[src/rtl/instr_loader.sv]
// instr_loader: streams 9-bit words into instruction memory, zero-fills the rest,
// then releases the CPU and reports word count and XOR checksum.
module instr_loader #(
    parameter int SIZE = 1024,
    parameter int AW   = 10
) (
    input  logic          clk,
    input  logic          reset,
    input  logic          start,
    input  logic          word_valid,
    input  logic [8:0]    word_data,
    input  logic          word_last,
    output logic          word_ready,
    output logic          wr_en,
    output logic [AW-1:0] wr_addr,
    output logic [8:0]    wr_data,
    output logic          cpu_hold,
    output logic          done,
    output logic          error,
    output logic [AW:0]   count,
    output logic [8:0]    checksum
);
    typedef enum logic [2:0] {IDLE, LOAD, CLEAR, FLUSH, DONE, ERR} state_t;
    localparam logic [AW-1:0] LAST = AW'(SIZE - 1);
    state_t        state, state_n;
    logic [AW-1:0] ptr, ptr_n, waddr_n;
    logic [AW:0]   cnt_n;
    logic [8:0]    sum_n, wdata_n;
    logic          wen_n, hs, at_end;
    assign word_ready = state == LOAD;
    assign done       = state == DONE;
    assign error      = state == ERR;
    assign cpu_hold   = state != DONE;
    assign hs         = word_valid & word_ready;
    assign at_end     = ptr == LAST;
    always_comb begin
        state_n = state;
        ptr_n   = ptr;
        cnt_n   = count;
        sum_n   = checksum;
        wen_n   = 1'b0;
        waddr_n = wr_addr;
        wdata_n = wr_data;
        case (state)
            LOAD: if (hs) begin
                wen_n   = 1'b1;
                waddr_n = ptr;
                wdata_n = word_data;
                ptr_n   = ptr + 1'b1;
                cnt_n   = count + 1'b1;
                sum_n   = checksum ^ word_data;
                state_n = at_end ? (word_last ? FLUSH : ERR) : (word_last ? CLEAR : LOAD);
            end
            CLEAR: begin
                wen_n   = 1'b1;
                waddr_n = ptr;
                wdata_n = '0;
                ptr_n   = ptr + 1'b1;
                state_n = at_end ? FLUSH : CLEAR;
            end
            FLUSH: state_n = DONE;
            // IDLE, DONE and ERR all wait for a (re)start
            default: if (start) begin
                state_n = LOAD;
                ptr_n   = '0;
                cnt_n   = '0;
                sum_n   = '0;
            end
        endcase
    end
    always_ff @(posedge clk or posedge reset) begin
        if (reset) begin
            state    <= IDLE;
            ptr      <= '0;
            count    <= '0;
            checksum <= '0;
            wr_en    <= 1'b0;
            wr_addr  <= '0;
            wr_data  <= '0;
        end else begin
            state    <= state_n;
            ptr      <= ptr_n;
            count    <= cnt_n;
            checksum <= sum_n;
            wr_en    <= wen_n;
            wr_addr  <= waddr_n;
            wr_data  <= wdata_n;
        end
    end
endmodule

[config.mk]
export PLATFORM = ihp-sg13g2
export DESIGN_NAME = instr_loader
export DESIGN_NICKNAME = d
export VERILOG_FILES = /design/src/rtl/instr_loader.sv
export SDC_FILE = /design/constraint.sdc
export NUM_CORES = 1
export LEC_CHECK = 0
export BUFFER_PORTS_ARGS = -buffer_cell sg13g2_buf_4
export CAP_MARGIN = 25
export CORE_MARGIN = 25
export CORE_UTILIZATION = 59
export CTS_CLUSTER_DIAMETER = 120
export CTS_CLUSTER_SIZE = 7
export DETAILED_ROUTE_END_ITERATION = 10
export PLACE_DENSITY = 0.87
export SLEW_MARGIN = 20
export SYNTH_ARGS = -nofsm -noshare
export SYNTH_HDL_FRONTEND = slang
export SYNTH_SLANG_ARGS = --single-unit
[constraint.sdc]
create_clock -name clk -period 3.4 [get_ports clk]
set_input_delay 0.34 -clock clk [delete_from_list [all_inputs] [get_ports clk]]
set_output_delay 0.34 -clock clk [all_outputs]
set_load 0.02 [all_outputs]
After elaboration in Yosys (flattened, before gate mapping)
Cells that the tools add are included.
Widths: inputs -> output; s select.
{"block": "word_totals", "inputBits": 14, "output_inout_bits": 44, "wordCells": 52, "regBits": 53}
{"block": "op_classes", "n_reduce_logical": 9, "eq_ne": 8, "addsub": 2, "n_mux": 22, "n_bitwise": 4}
{"cell": "$pmux 9 s2", "n": 2}
{"cell": "$mux 10", "n": 3}
{"cell": "$pmux 10 s3", "n": 1}
{"cell": "$mux 9", "n": 3}
{"cell": "$mux 11", "n": 2}
{"cell": "$pmux 11 s2", "n": 1}
{"cell": "$pmux 10 s2", "n": 1}
{"cell": "$mux 3", "n": 4}
{"cell": "$add 11x1->11 const B", "n": 1}
{"cell": "$add 10x1->10 const B", "n": 1}
{"cell": "$eq 10x10->1 const B", "n": 1}
{"cell": "$pmux 3 s3", "n": 1}
{"cell": "$xor 9x9->9", "n": 1}
{"cell": "$eq 3x2->1 const B", "n": 2}
{"cell": "$eq 3x3->1 const B", "n": 2}
{"cell": "$reduce_and 3->1", "n": 2}
{"cell": "$reduce_and 2->1", "n": 2}
{"cell": "$reduce_bool 2->1", "n": 2}
{"cell": "$reduce_bool 4->1", "n": 1}
{"cell": "$eq 3x1->1 const B", "n": 1}
{"cell": "$ne 3x3->1 const B", "n": 1}
{"cell": "$reduce_bool 3->1", "n": 1}
{"cell": "$mux 1", "n": 2}
{"cell": "$mux 2", "n": 1}
{"cell": "other kinds (5)", "n": 6}

Longest topological paths before layout
Gate-level depths: netlist (run 1).
{"block": "depth", "ltp_word": 4, "mapped_depth": 8, "depth_no_buf": 5}

Worst setup path after synthesis (run 1)
No wires, ideal clock.
{"block": "synth_timing", "kind": "in2reg", "from": "input port word_valid", "to": "register count[10]", "required_time_ns": 3.278, "path_buffers": 1, "path_stages": 5, "slack_ns": 2.244, "arrival_time_ns": 1.034, "setup_ns": 0.122, "cell_sequence": "nand3b_1 -> or3_1 -> buf_4 -> nor3_2 -> mux2_1"}
{"block": "synth_via", "elab_chain_cells": 3}
{"item": "from (decl)", "line": "10", "source": "input logic word_valid,"}
{"item": "$and 1x1->1", "line": "34", "source": "assign hs = word_valid & word_ready;"}
{"item": "$ne 2x1->1 (no line)"}
{"item": "$reduce_and 3->1 (no line)"}
{"item": "to (signal assigned)", "line": "83", "source": "count <= cnt_n;"}
{"item": "to (decl)", "line": "20", "source": "output logic [AW:0] count,"}
Every way passes these cells.
A chain may end at the register's enable or synchronous reset.

Final worst setup path (run 1)
{"block": "layout_timing", "from": "register state[0]", "to": "register ptr[2]"}
{"block": "layout_via", "elab_chain_cells": 4, "word_cells_on_any_way": 9, "classes_between": "eq/ne (4); mux (1); bitwise (2); reduce/logical (2)"}
{"item": "from (decl)", "line": "25", "source": "state_t state, state_n;"}
{"item": "from (signal assigned)", "line": "81", "source": "state <= state_n;"}
{"item": "$eq 3x1->1", "line": "30, 44"}
{"item": "$and 1x1->1", "line": "34"}
{"item": "$ne 2x1->1 (no line)"}
{"item": "$reduce_and 3->1 (no line)"}
{"item": "to (signal assigned)", "line": "82", "source": "ptr <= ptr_n;"}
{"item": "to (decl)", "line": "26", "source": "logic [AW-1:0] ptr, ptr_n, waddr_n;"}
Several ways; a longest one is shown, not always the timed one.

==> impl_metrics.json, run 1 <==
{
  "ir_worst_vdd_v": 0.00229,
  "p_sw_mw": 0.525,
  "final_nets": 345,
  "core_area_um2": 7220,
  "rsz0062_at_grt": "false",
  "yosysWarnings": 1,
  "dp_hpwl_um": 7000,
  "rows": 22,
  "cp_max_fo": 8,
  "wl_metal2_um": 4860,
  "grt-busiest-layer": "Metal2",
  "powerDensity_nw_per_um2": 344,
  "drc": 0,
  "crit_start": "state[0]",
  "netlist.area_leader.share_pct": 57.2,
  "fmax_mhz": 667,
  "cts_tree": "built",
  "p_leak_nw": 143,
  "setup_tns_ps": 0,
  "endpoint_kind": "register",
  "globalplace.congestion": 0.519,
  "stdcell_count": 332,
  "use_metal3_pct": 9.19,
  "die_h_um": 138,
  "clock_path_buffers": 2,
  "seqPwrFrac_pct": 57.4,
  "rr_startpoint": "state[0]",
  "drtPass1Iterations": 6,
  "syn_inst": 253,
  "clkLatencyLatePin_ps": 230,
  "hold_buffers": 0,
  "antenna_found_initial": 0,
  "initial_core_util_pct": 62.8,
  "clkSlewWorstSetupHoldPaths_ps": 50,
  "finalSetupViolCount": 0,
  "slew_headroom_pct": 88.8,
  "start_kind": "register",
  "hold_depth": 2,
  "finalCritPeriodShare_pct": 44.1,
  "finalHoldViolCount": 0,
  "drt-wirelength-per-cell_um": 26.2,
  "cap_violations": 0,
  "die_w_um": 138,
  "yosys.cell_types.count": 31,
  "antenna_cells": 0,
  "grt_pass1_vias": 1959,
  "cts_root_buf": "buf_4",
  "use_metal2_pct": 16.6,
  "switching_share_pct": 27.5,
  "ys_ff_latch": 53,
  "grt_max_degree": 9,
  "viasPerCell": 5.90,
  "hold_class": "in -> reg",
  "worst_pin_slew_ps": 281,
  "crit_required_ps": 3510,
  "wl_metal3_um": 3620,
  "vias": 1959,
  "arrival_ps": 1610,
  "dpl.cell_count": 320,
  "cts_resized": 0,
  "dieArea_um2": 19000,
  "cts_setup_buffers": 0,
  "fin_skew_ps": 3.60,
  "cts.sinks": 53,
  "reg2reg_depth": 8,
  "dp_slack_ps": 1890,
  "min_from": "start",
  "synth.area.top_cells": "dfrbpq_1 57%, o21ai_1 5.2%, mux2_1 4.8%, nor2_1 4.2%, inv_1 2.9%",
  "ant_nets": 0,
  "seq_area_frac_synth_pct": 57.2,
  "portBuffers": 57,
  "n_tap_cell": 0,
  "p_int_mw": 1.38,
  "syn_nets": 267,
  "finalWorstSetupSlack_ps": 1900,
  "grt.total_usage_pct": 6.32,
  "drtIter0Drc": 136,
  "syn_area_per_cell_um2": 17.9,
  "drv_fanout": 0,
  "final_layout_size_suffix_gt1_share_pct": 21.4,
  "wl_metal4_um": 231,
  "postRouteWirelength_um": 8710,
  "yosysTopAreaCell": "dfrbpq_1",
  "numCtsBuffers": 9,
  "cts_max_level": 3,
  "critPathKind": "reg -> reg",
  "final_max_slew_viol_count": 0,
  "pin_count": 58,
  "power_frac_comb_pct": 30.6,
  "syn_to_final_growth_pct": 22.3,
  "grt_util_metal4_pct": 0.353,
  "syn_area_um2": 4540,
  "grt_pass1_wl_um": 13600,
  "outcome": "completed",
  "clkPwrFrac_pct": 11.9,
  "grt_overflow": 0,
  "period_minus_slack_ps": 1500
}
==> final timing paths <==
check | to | slack (ps)
max | ptr[2] | 1900
max reg2reg | ptr[2] | 1900
min reg2reg | wr_addr[3] | 290
min | state[1] | 280
min in group asynchronous | checksum[3] | 410
max in group asynchronous | wr_addr[0] | 2250
==> per-layer routing <==
metal	part of all wire, %	vias to the layer above
Metal1	-	1046
Metal4	2.7	0
Metal2	56	877
Metal3	42	36
Metal5	0	-
==> placed cells by master (no fill, tap or decap), types with 9 or more instances in the layout <==
cell | netlist | layout
nor2_1 | 26 | 26
mux2_1 | 12 | 12
a21oi_1 | 9 | 9
o21ai_1 | 26 | 26
nand3_1 | 14 | 14
nand2_1 | 17 | 17
buf_1 | 3 | 22
dfrbpq_1 | 53 | 53
inv_1 | 24 | 27
buf_4 | 1 | 66
xor2_1 | 9 | 9
==> sequential cells by signal, indices dropped and copies added, names as in the netlist <==
signal,count
checksum,9
count,11
ptr,10
state,3
wr_addr,10
wr_data,9
wr_en,1
==> critical path: stages (launching register included) <==
cell      delay [ps]
dfrbpq_1         210
buf_1            140
and2_1           130
a22oi_1          120
buf_1            210
buf_1            190
buf_1            190
o21ai_1          110
a21oi_1           70
==> power by group through the flow <==
stage | Clock, mW | Combinational, mW | Sequential (mW)
6_report | 0.228 | 0.584 | 1.09
5_1_grt | 0.252 | 0.637 | 1.11
4_1_cts | 0.232 | 0.590 | 1.10
3_5_place_dp | 0 | 0.585 | 1.11
3_3_place_gp | 0 | 0.567 | 1.10
2_1_floorplan | 0 | 0.282 | 1.15
==> synth_stat cells <==
| library cell | instances |
|---|---|
| dfrbpq_1 | 53 |
| nor2_1 | 26 |
| o21ai_1 | 26 |
| inv_1 | 24 |
| nand2_1 | 17 |
| nand3_1 | 14 |
| mux2_1 | 12 |
| a21oi_1 | 9 |
| xor2_1 | 9 |
| buf_2 | 7 |
| nand4_1 | 6 |
| nor2b_1 | 6 |
| nor3_1 | 6 |
| xnor2_1 | 6 |
| nand3b_1 | 5 |
| buf_1 | 3 |
| nand2b_1 | 3 |
| or3_1 | 3 |
| a22oi_1 | 2 |
| and2_1 | 2 |
| and4_1 | 2 |
| nor3_2 | 2 |
| or2_1 | 2 |
| a21o_1 | 1 |
| a21oi_2 | 1 |
| a221oi_1 | 1 |
| buf_4 | 1 |
| buf_8 | 1 |
| inv_2 | 1 |
| nor4_1 | 1 |
| or2_2 | 1 |
==> metrics by stage <==
step / util, % / cell area (µm²) / hold WS, ps / power [mW]
final: 76.8 / 5550 / 277 / 1.91
after global routing: 76.8 / 5550 / 253 / 2.00
after CTS: 76.8 / 5550 / 266 / 1.92
after detailed placement: 74.7 / 5400 / 280 / 1.69
after global placement: 74.7 / 5400 / 276 / 1.67
after floorplan: - / 4540 / 287 / 1.43
==> layout make-up <==
class                      instances  area (µm²)
fill                             307        1680
timing repair buffer              79         987
multi-input combinational        163        1680
clock inverter                     3        16.3
inverter                          25         138
clock buffer                       9         131
sequential                        53        2600
==> kinds of logic after synthesis <==
kind of cell	synth area share, %
flops	57.2
compound gates	8.40
buf+inv	5.76
simple gates	19.0
mux	4.80
xor+xnor	4.80
Note: power is estimated with default switching activity, not from simulation.
==> inputs of run 2 (changes only) <==
--- a/config.mk
+++ b/config.mk
@@ -5,14 +5,15 @@
 export SDC_FILE = /design/constraint.sdc
 export NUM_CORES = 1
 export LEC_CHECK = 0
+export ABC_AREA = 1
 export BUFFER_PORTS_ARGS = -buffer_cell sg13g2_buf_4
 export CAP_MARGIN = 25
 export CORE_MARGIN = 25
-export CORE_UTILIZATION = 59
+export CORE_UTILIZATION = 49
 export CTS_CLUSTER_DIAMETER = 120
 export CTS_CLUSTER_SIZE = 7
 export DETAILED_ROUTE_END_ITERATION = 10
-export PLACE_DENSITY = 0.87
+export PLACE_DENSITY = 0.78
 export SLEW_MARGIN = 20
 export SYNTH_ARGS = -nofsm -noshare
 export SYNTH_HDL_FRONTEND = slang
==> constraint.sdc (replaced) <==
create_clock -name clk -period 1.3 [get_ports clk]
set_input_delay 0.13 -clock clk [delete_from_list [all_inputs] [get_ports clk]]
set_output_delay 0.13 -clock clk [all_outputs]
set_load 0.02 [all_outputs]
==> run 2 against run 1 <==
Compared with the run above:
- die area is 11% higher
- combinational power grew to 2.7 times the previous value
- clock power rose to 2.7 times the previous value
- via count rose by 1.2%
- power increased to 2.7 times the previous value
- clock skew rose by 2.1 ps
- largest cell class unchanged
==> impl_metrics.json, run 2 <==
{
  "outcome": "completed",
  "largest_register_ffs": 11,
  "yosys_most_used_dff": "dfrbpq_1",
  "die_w_um": 145,
  "fin_skew_ps": 5.70,
  "seq_area_frac_synth_pct": 58.6,
  "syn_to_final_growth_pct": 24.1,
  "slowest_stage": "dfrbpq_1",
  "drv_fanout": 0,
  "dp_hpwl_um": 6630,
  "netlist_top_cells_count": "53 x dfrbpq_1, 39 x nand2_1, 38 x inv_1",
  "cp_max_fo": 8,
  "post-route-util_pct": 64.1,
  "clkSlewWorstSetupHoldPaths_ps": 50,
  "p_leak_nw": 230,
  "yosysWarnings": 1,
  "final_layout_size_suffix_gt1_share_pct": 24.6,
  "period_minus_slack_ps": 1160,
  "critPathKind": "reg -> reg",
  "n_tap_cell": 0,
  "max_stage_delay_ps": 250,
  "finalHoldViolCount": 0,
  "finalSetupViolCount": 0,
  "drc": 0,
  "syn_inst": 269,
  "cts_root_buf": "buf_4",
  "crit_chain": "inv_4 -> nor2_2 -> nand3_1 -> nand2_2 -> buf_1 -> mux2_1",
  "netlist.area_leader.share_pct": 58.6,
  "syn_nets": 283,
  "syn_area_um2": 4430,
  "mostFrequentLayoutCells": "66 x buf_4, 53 x dfrbpq_1, 41 x inv_1, 38 x nand2_1, 29 x o21ai_1",
  "post-synth-top-count-cell": "dfrbpq_1",
  "portBuffers": 57,
  "rows": 24,
  "rr_endpoint": "wr_addr[0]",
  "grt.total_usage_pct": 5.49,
  "final_max_slew_viol_count": 0,
  "synth_comb_area_leader": "simple AND/OR/NAND/NOR gates",
  "synth_xor_area_share_pct": 0,
  "reg_top3": "count x11, ptr x10, wr_addr x10",
  "crit_required_ps": 1420,
  "grt_max_degree": 9,
  "synth-simple-area-share_pct": 21.2,
  "final_common_cell": "buf_4",
  "syn_area_per_cell_um2": 16.5,
  "yosys.cell_types.count": 25,
  "arrival_ps": 1280,
  "finalCritPeriodShare_pct": 88.9,
  "grt_pass1_vias": 2079,
  "ant_nets": 0,
  "core_area_um2": 8580,
  "slew_headroom_pct": 87.6,
  "drtPass1Iterations": 4,
  "synth.area.top_cells": "dfrbpq_1 59%, nand2_1 6.4%, o21ai_1 5.9%, a21oi_1 5.1%, inv_1 4.7%",
  "cts.sinks": 53,
  "postRouteWirelength_um": 8250,
  "synthMuxAreaShare_pct": 1.64,
  "cts_tree": "built",
  "setup_tns_ps": 0,
  "yosysTopAreaCell": "dfrbpq_1",
  "viasPerCell": 5.62,
  "grt_overflow": 0,
  "globalplace.congestion": 0.496,
  "hold_path_end": "wr_data[1]",
  "drtIter0Drc": 136,
  "endpoint_kind": "register",
  "numCtsBuffers": 9,
  "reg2reg_depth": 6,
  "clock_path_buffers": 2,
  "start_kind": "register",
  "dieArea_um2": 21100,
  "r2r_slack_ps": 140,
  "cts_max_level": 3,
  "final_nets": 366,
  "ir_worst_vdd_v": 0.0120,
  "ys_ff_latch": 53,
  "cp_num_buf_inv": 2,
  "antenna_cells": 0,
  "critical-path-top-delay-family": "simple AND/OR/NAND/NOR gates",
  "synth_compound_area_share_pct": 11.3,
  "worst_pin_slew_ps": 312,
  "hold_class": "in -> reg",
  "min_from": "word_data[1]",
  "powerDensity_nw_per_um2": 925,
  "hold_depth": 3,
  "fmax_mhz": 865,
  "vias": 1983,
  "clkLatencyLatePin_ps": 230,
  "drt-wirelength-per-cell_um": 23.4,
  "grt_pass1_wl_um": 13100,
  "rr_startpoint": "state[0]",
  "rsz0062_at_grt": "false",
  "pin_count": 58,
  "die_h_um": 145,
  "dp_slack_ps": 120,
  "regMostFlops": "count",
  "initial_core_util_pct": 51.7,
  "antenna_found_initial": 0,
  "finalWorstSetupSlack_ps": 144,
  "cap_violations": 0
}
## run 2: cell types whose count changed after synthesis, moves of 4 or more
cell      previous run  this run
xnor2_1              6         0
mux2_1              12         4
xor2_1               9         0
nand3_1             14        21
buf_2                7         0
nand2_2              0         5
nand3b_1             5         0
nand2_1             17        39
inv_1               24        38
nand4_1              6         2
nor2_2               0         4
a21oi_1              9        25
nor2_1              26        20
## run 2: layout make-up
class / instances / area, µm²
Sequential cell: 53 / 2600
Clock buffer: 9 / 131
Clock inverter: 3 / 16.3
Multi-Input combinational cell: 170 / 1520
Inverter: 42 / 250
Timing Repair Buffer: 76 / 987
Fill cell: 431 / 3080
## run 2: what timing repair did
action,in CTS,in global routing
setup buffers,0,0
endpoints found under the setup margin,0,3
resized for setup,0,1
hold buffers,0,0
## run 2: cell families (layout without fill, tap and decap cells)
family | count (synthesis) | in the layout
and+or+nand+nor | 111 | 111
AOI/OAI and AO/OA | 55 | 55
DFF | 53 | 53
buffers and inverters | 46 | 130
muxes | 4 | 4
## run 2: how the worst max path moves through the flow
| stage | end | start | depth (start not counted) | slack (ps) |
|---|---|---|---|---|
| floorplan | checksum[0] | reset | 1 | 30 |
| global placement | wr_addr[0] | state[0] | 6 | 200 |
| detailed placement | wr_data[6] | state[0] | 7 | 120 |
| CTS | wr_addr[0] | state[0] | 6 | 110 |
| global route | ptr[5] | state[1] | 7 | 1 |
| finish | wr_addr[0] | state[0] | 6 | 140 |
## run 2: per-layer routing
metal / wire [µm] / track usage, % / vias to the layer above / share of wire, %
Metal4: 120 / 0 / 0 / 1.5
Metal3: 3560 / 8.35 / 14 / 43
Metal2: 4570 / 14.3 / 885 / 55
Metal1: - / - / 1084 / -
Metal5: 0 / 0 / - / 0
## run 2: power by group
part	internal [mW]	switching, mW
combinational	0.649	0.927
clock	0.262	0.346
sequential	2.72	0.182
## run 2: stage by stage
stage	instance area, µm²	total power [mW]	hold WS [ps]	std cells
3_5_place_dp	5350	4.53	284	341
3_3_place_gp	5350	4.49	280	341
2_1_floorplan	4430	3.90	256	269
4_1_cts	5500	5.12	78.0	353
5_1_grt	5500	5.37	72.9	353
6_report	5500	5.09	86.5	353
## run 2: worst min-delay path, stage by stage
cell and delay, ps:
buf_4 60, nand2_1 60, o21ai_1 40
==> inputs of run 3 (changes only) <==
--- a/config.mk
+++ b/config.mk
@@ -9,11 +9,10 @@
 export BUFFER_PORTS_ARGS = -buffer_cell sg13g2_buf_4
 export CAP_MARGIN = 25
 export CORE_MARGIN = 25
-export CORE_UTILIZATION = 49
+export CORE_UTILIZATION = 35
 export CTS_CLUSTER_DIAMETER = 120
 export CTS_CLUSTER_SIZE = 7
 export DETAILED_ROUTE_END_ITERATION = 10
-export PLACE_DENSITY = 0.78
 export SLEW_MARGIN = 20
 export SYNTH_ARGS = -nofsm -noshare
 export SYNTH_HDL_FRONTEND = slang
==> constraint.sdc (replaced) <==
create_clock -name clk -period 1.34 [get_ports clk]
set_input_delay 0.134 -clock clk [delete_from_list [all_inputs] [get_ports clk]]
set_output_delay 0.134 -clock clk [all_outputs]
set_load 0.02 [all_outputs]
==> run 3 against run 2 <==
Compared with the run above:
- via count is 0.71% higher
- clock skew is 2.1 ps lower
- critical path type unchanged
- sequential power is 3% lower
- final area is 0.36% higher
- sequential share of layout area is 0.17 points lower
- maximum frequency is 3.3% lower
==> impl_metrics.json, run 3 (synthesized netlist as in run 2, its figures left out) <==
{
  "regMostFlops": "count",
  "die_h_um": 163,
  "fin_skew_ps": 3.58,
  "cp_max_fo": 8,
  "reg2reg_depth": 8,
  "globalplace.congestion": 0.511,
  "drt-wirelength-per-cell_um": 24.4,
  "grt.total_usage_pct": 4.65,
  "reg_top3": "count x11, ptr x10, wr_addr x10",
  "arrival_ps": 1300,
  "hold_class": "in -> reg",
  "grt_pass1_vias": 2061,
  "final_layout_size_suffix_gt1_share_pct": 26.2,
  "die_w_um": 163,
  "cap_violations": 0,
  "portBuffers": 57,
  "min_from": "word_data[3]",
  "finalHoldViolCount": 0,
  "path_common_cell": "nand2_1",
  "dieArea_um2": 26400,
  "hold_buffers": 0,
  "grt_overflow": 0,
  "rr_endpoint": "wr_addr[9]",
  "crit_chain": "inv_4 -> nor2_2 -> nand3_1 -> nand2_1 -> buf_4 -> buf_1 -> nand2_1 -> o21ai_1",
  "drv_fanout": 0,
  "clkSlewWorstSetupHoldPaths_ps": 50,
  "finalCritPeriodShare_pct": 89.2,
  "viasPerCell": 5.63,
  "largest_register_ffs": 11,
  "cts_tree": "built",
  "nFillCells": 757,
  "worst_pin_slew_ps": 307,
  "rsz0062_at_grt": "false",
  "critical-path-top-delay-family": "simple AND/OR/NAND/NOR gates",
  "power_frac_comb_pct": 31.8,
  "grt_max_degree": 9,
  "drc": 0,
  "clkLatencyLatePin_ps": 230,
  "p_sw_mw": 1.42,
  "outcome": "completed",
  "ant_nets": 0,
  "grt_pass1_wl_um": 13600,
  "antenna_cells": 0,
  "cts_setup_buffers": 0,
  "p_int_mw": 3.57,
  "clock_path_buffers": 2,
  "postRouteWirelength_um": 8680,
  "n_tap_cell": 0,
  "antenna_found_initial": 0,
  "mostFrequentLayoutCells": "68 x buf_4, 53 x dfrbpq_1, 41 x inv_1, 39 x nand2_1, 29 x o21ai_1",
  "powerDensity_nw_per_um2": 903,
  "drtIter0Drc": 89,
  "period_minus_slack_ps": 1200,
  "power_mw": 4.99,
  "clkPwrFrac_pct": 11.9,
  "final_common_cell": "buf_4",
  "p_leak_nw": 450,
  "slew_headroom_pct": 87.8,
  "ir_worst_vdd_v": 0.0125,
  "core_area_um2": 12300,
  "hold_path_end": "wr_data[3]",
  "rows": 29,
  "dp_hpwl_um": 6920,
  "pin_count": 58,
  "hold_depth": 3,
  "vias": 1997,
  "drtPass1Iterations": 5,
  "switching_share_pct": 28.4,
  "hold_slack_ps": 96.6,
  "cp_num_buf_inv": 3,
  "cts_root_buf": "buf_4",
  "start_kind": "register",
  "cts.sinks": 53,
  "r2r_slack_ps": 140,
  "seqPwrFrac_pct": 56.4,
  "finalSetupViolCount": 0,
  "max_stage_delay_ps": 250,
  "initial_core_util_pct": 36.2,
  "cts_max_level": 3,
  "rr_startpoint": "state[0]",
  "final_max_slew_viol_count": 0,
  "final_nets": 368,
  "numCtsBuffers": 9,
  "slowest_stage": "dfrbpq_1",
  "endpoint_kind": "register",
  "fmax_mhz": 836,
  "crit_required_ps": 1440,
  "critPathKind": "reg -> reg",
  "setup_tns_ps": 0,
  "syn_to_final_growth_pct": 24.6
}
## run 3: cell count changes in the layout (fill, tap and decap cells not counted)
| cell | previous run | this run |
|---|---|---|
| buf_2 | 3 | 9 |
| buf_1 | 15 | 10 |
| buf_4 | 66 | 68 |
| buf_8 | 1 | 0 |
| nand2_1 | 38 | 39 |
| nand2_2 | 6 | 5 |
## run 3: worst max path at each step
stage	end	from	slack (ps)	cells after the start
2_1_floorplan	checksum[0]	reset	70	1
3_3_place_gp	checksum[1]	state[0]	160	8
3_5_place_dp	checksum[0]	state[0]	130	8
4_1_cts	checksum[0]	state[0]	110	8
5_1_grt	wr_addr[9]	state[0]	20	8
6_report	wr_addr[9]	state[0]	140	8
## run 3: area by class of cell
class                   count  area, µm²  share of cell area [%]
repair buffers             78       1010                    18.3
inverters                  42        250                    4.53
multi-input cells         170       1520                    27.5
clock inverters             3       16.3                   0.296
clock buffers               9        131                    2.37
flip-flops and latches     53       2600                    47.0
## run 3: power by group through the flow
stage	registers, mW	logic (mW)	clock network (mW)
after global routing	2.84	1.77	0.684
final	2.81	1.58	0.591
after CTS	2.82	1.61	0.618
after global placement	2.84	1.58	0
after detailed placement	2.85	1.60	0
after floorplan	2.95	0.834	0
## run 3: timing repair
action,4_1_cts,5_1_grt
endpoints found under the hold margin,0,0
endpoints found under the setup margin,0,6
gates resized for setup,0,3
## run 3: layer usage
layer / GRT usage [%] / wire [µm]
Metal2: 12.0 / 4760
Metal3: 7.20 / 3710
Metal4: 0 / 213
Metal5: 0 / 0
## run 3: worst register-to-register path: stages (launching register included)
cell and delay, ps:
dfrbpq_1 250, inv_4 50, nor2_2 70, nand3_1 160, nand2_1 170, buf_4 170, buf_1 100, nand2_1 50
o21ai_1 50
## run 3: through the flow
step	utilization, %	setup slack [ps]	area, µm²	std cells
after floorplan	-	70.2	4430	269
after global placement	43.8	157	5370	343
after detailed placement	43.8	127	5370	343
after CTS	45.0	111	5520	355
after global routing	45.0	16.9	5520	355
final	45.0	144	5520	355
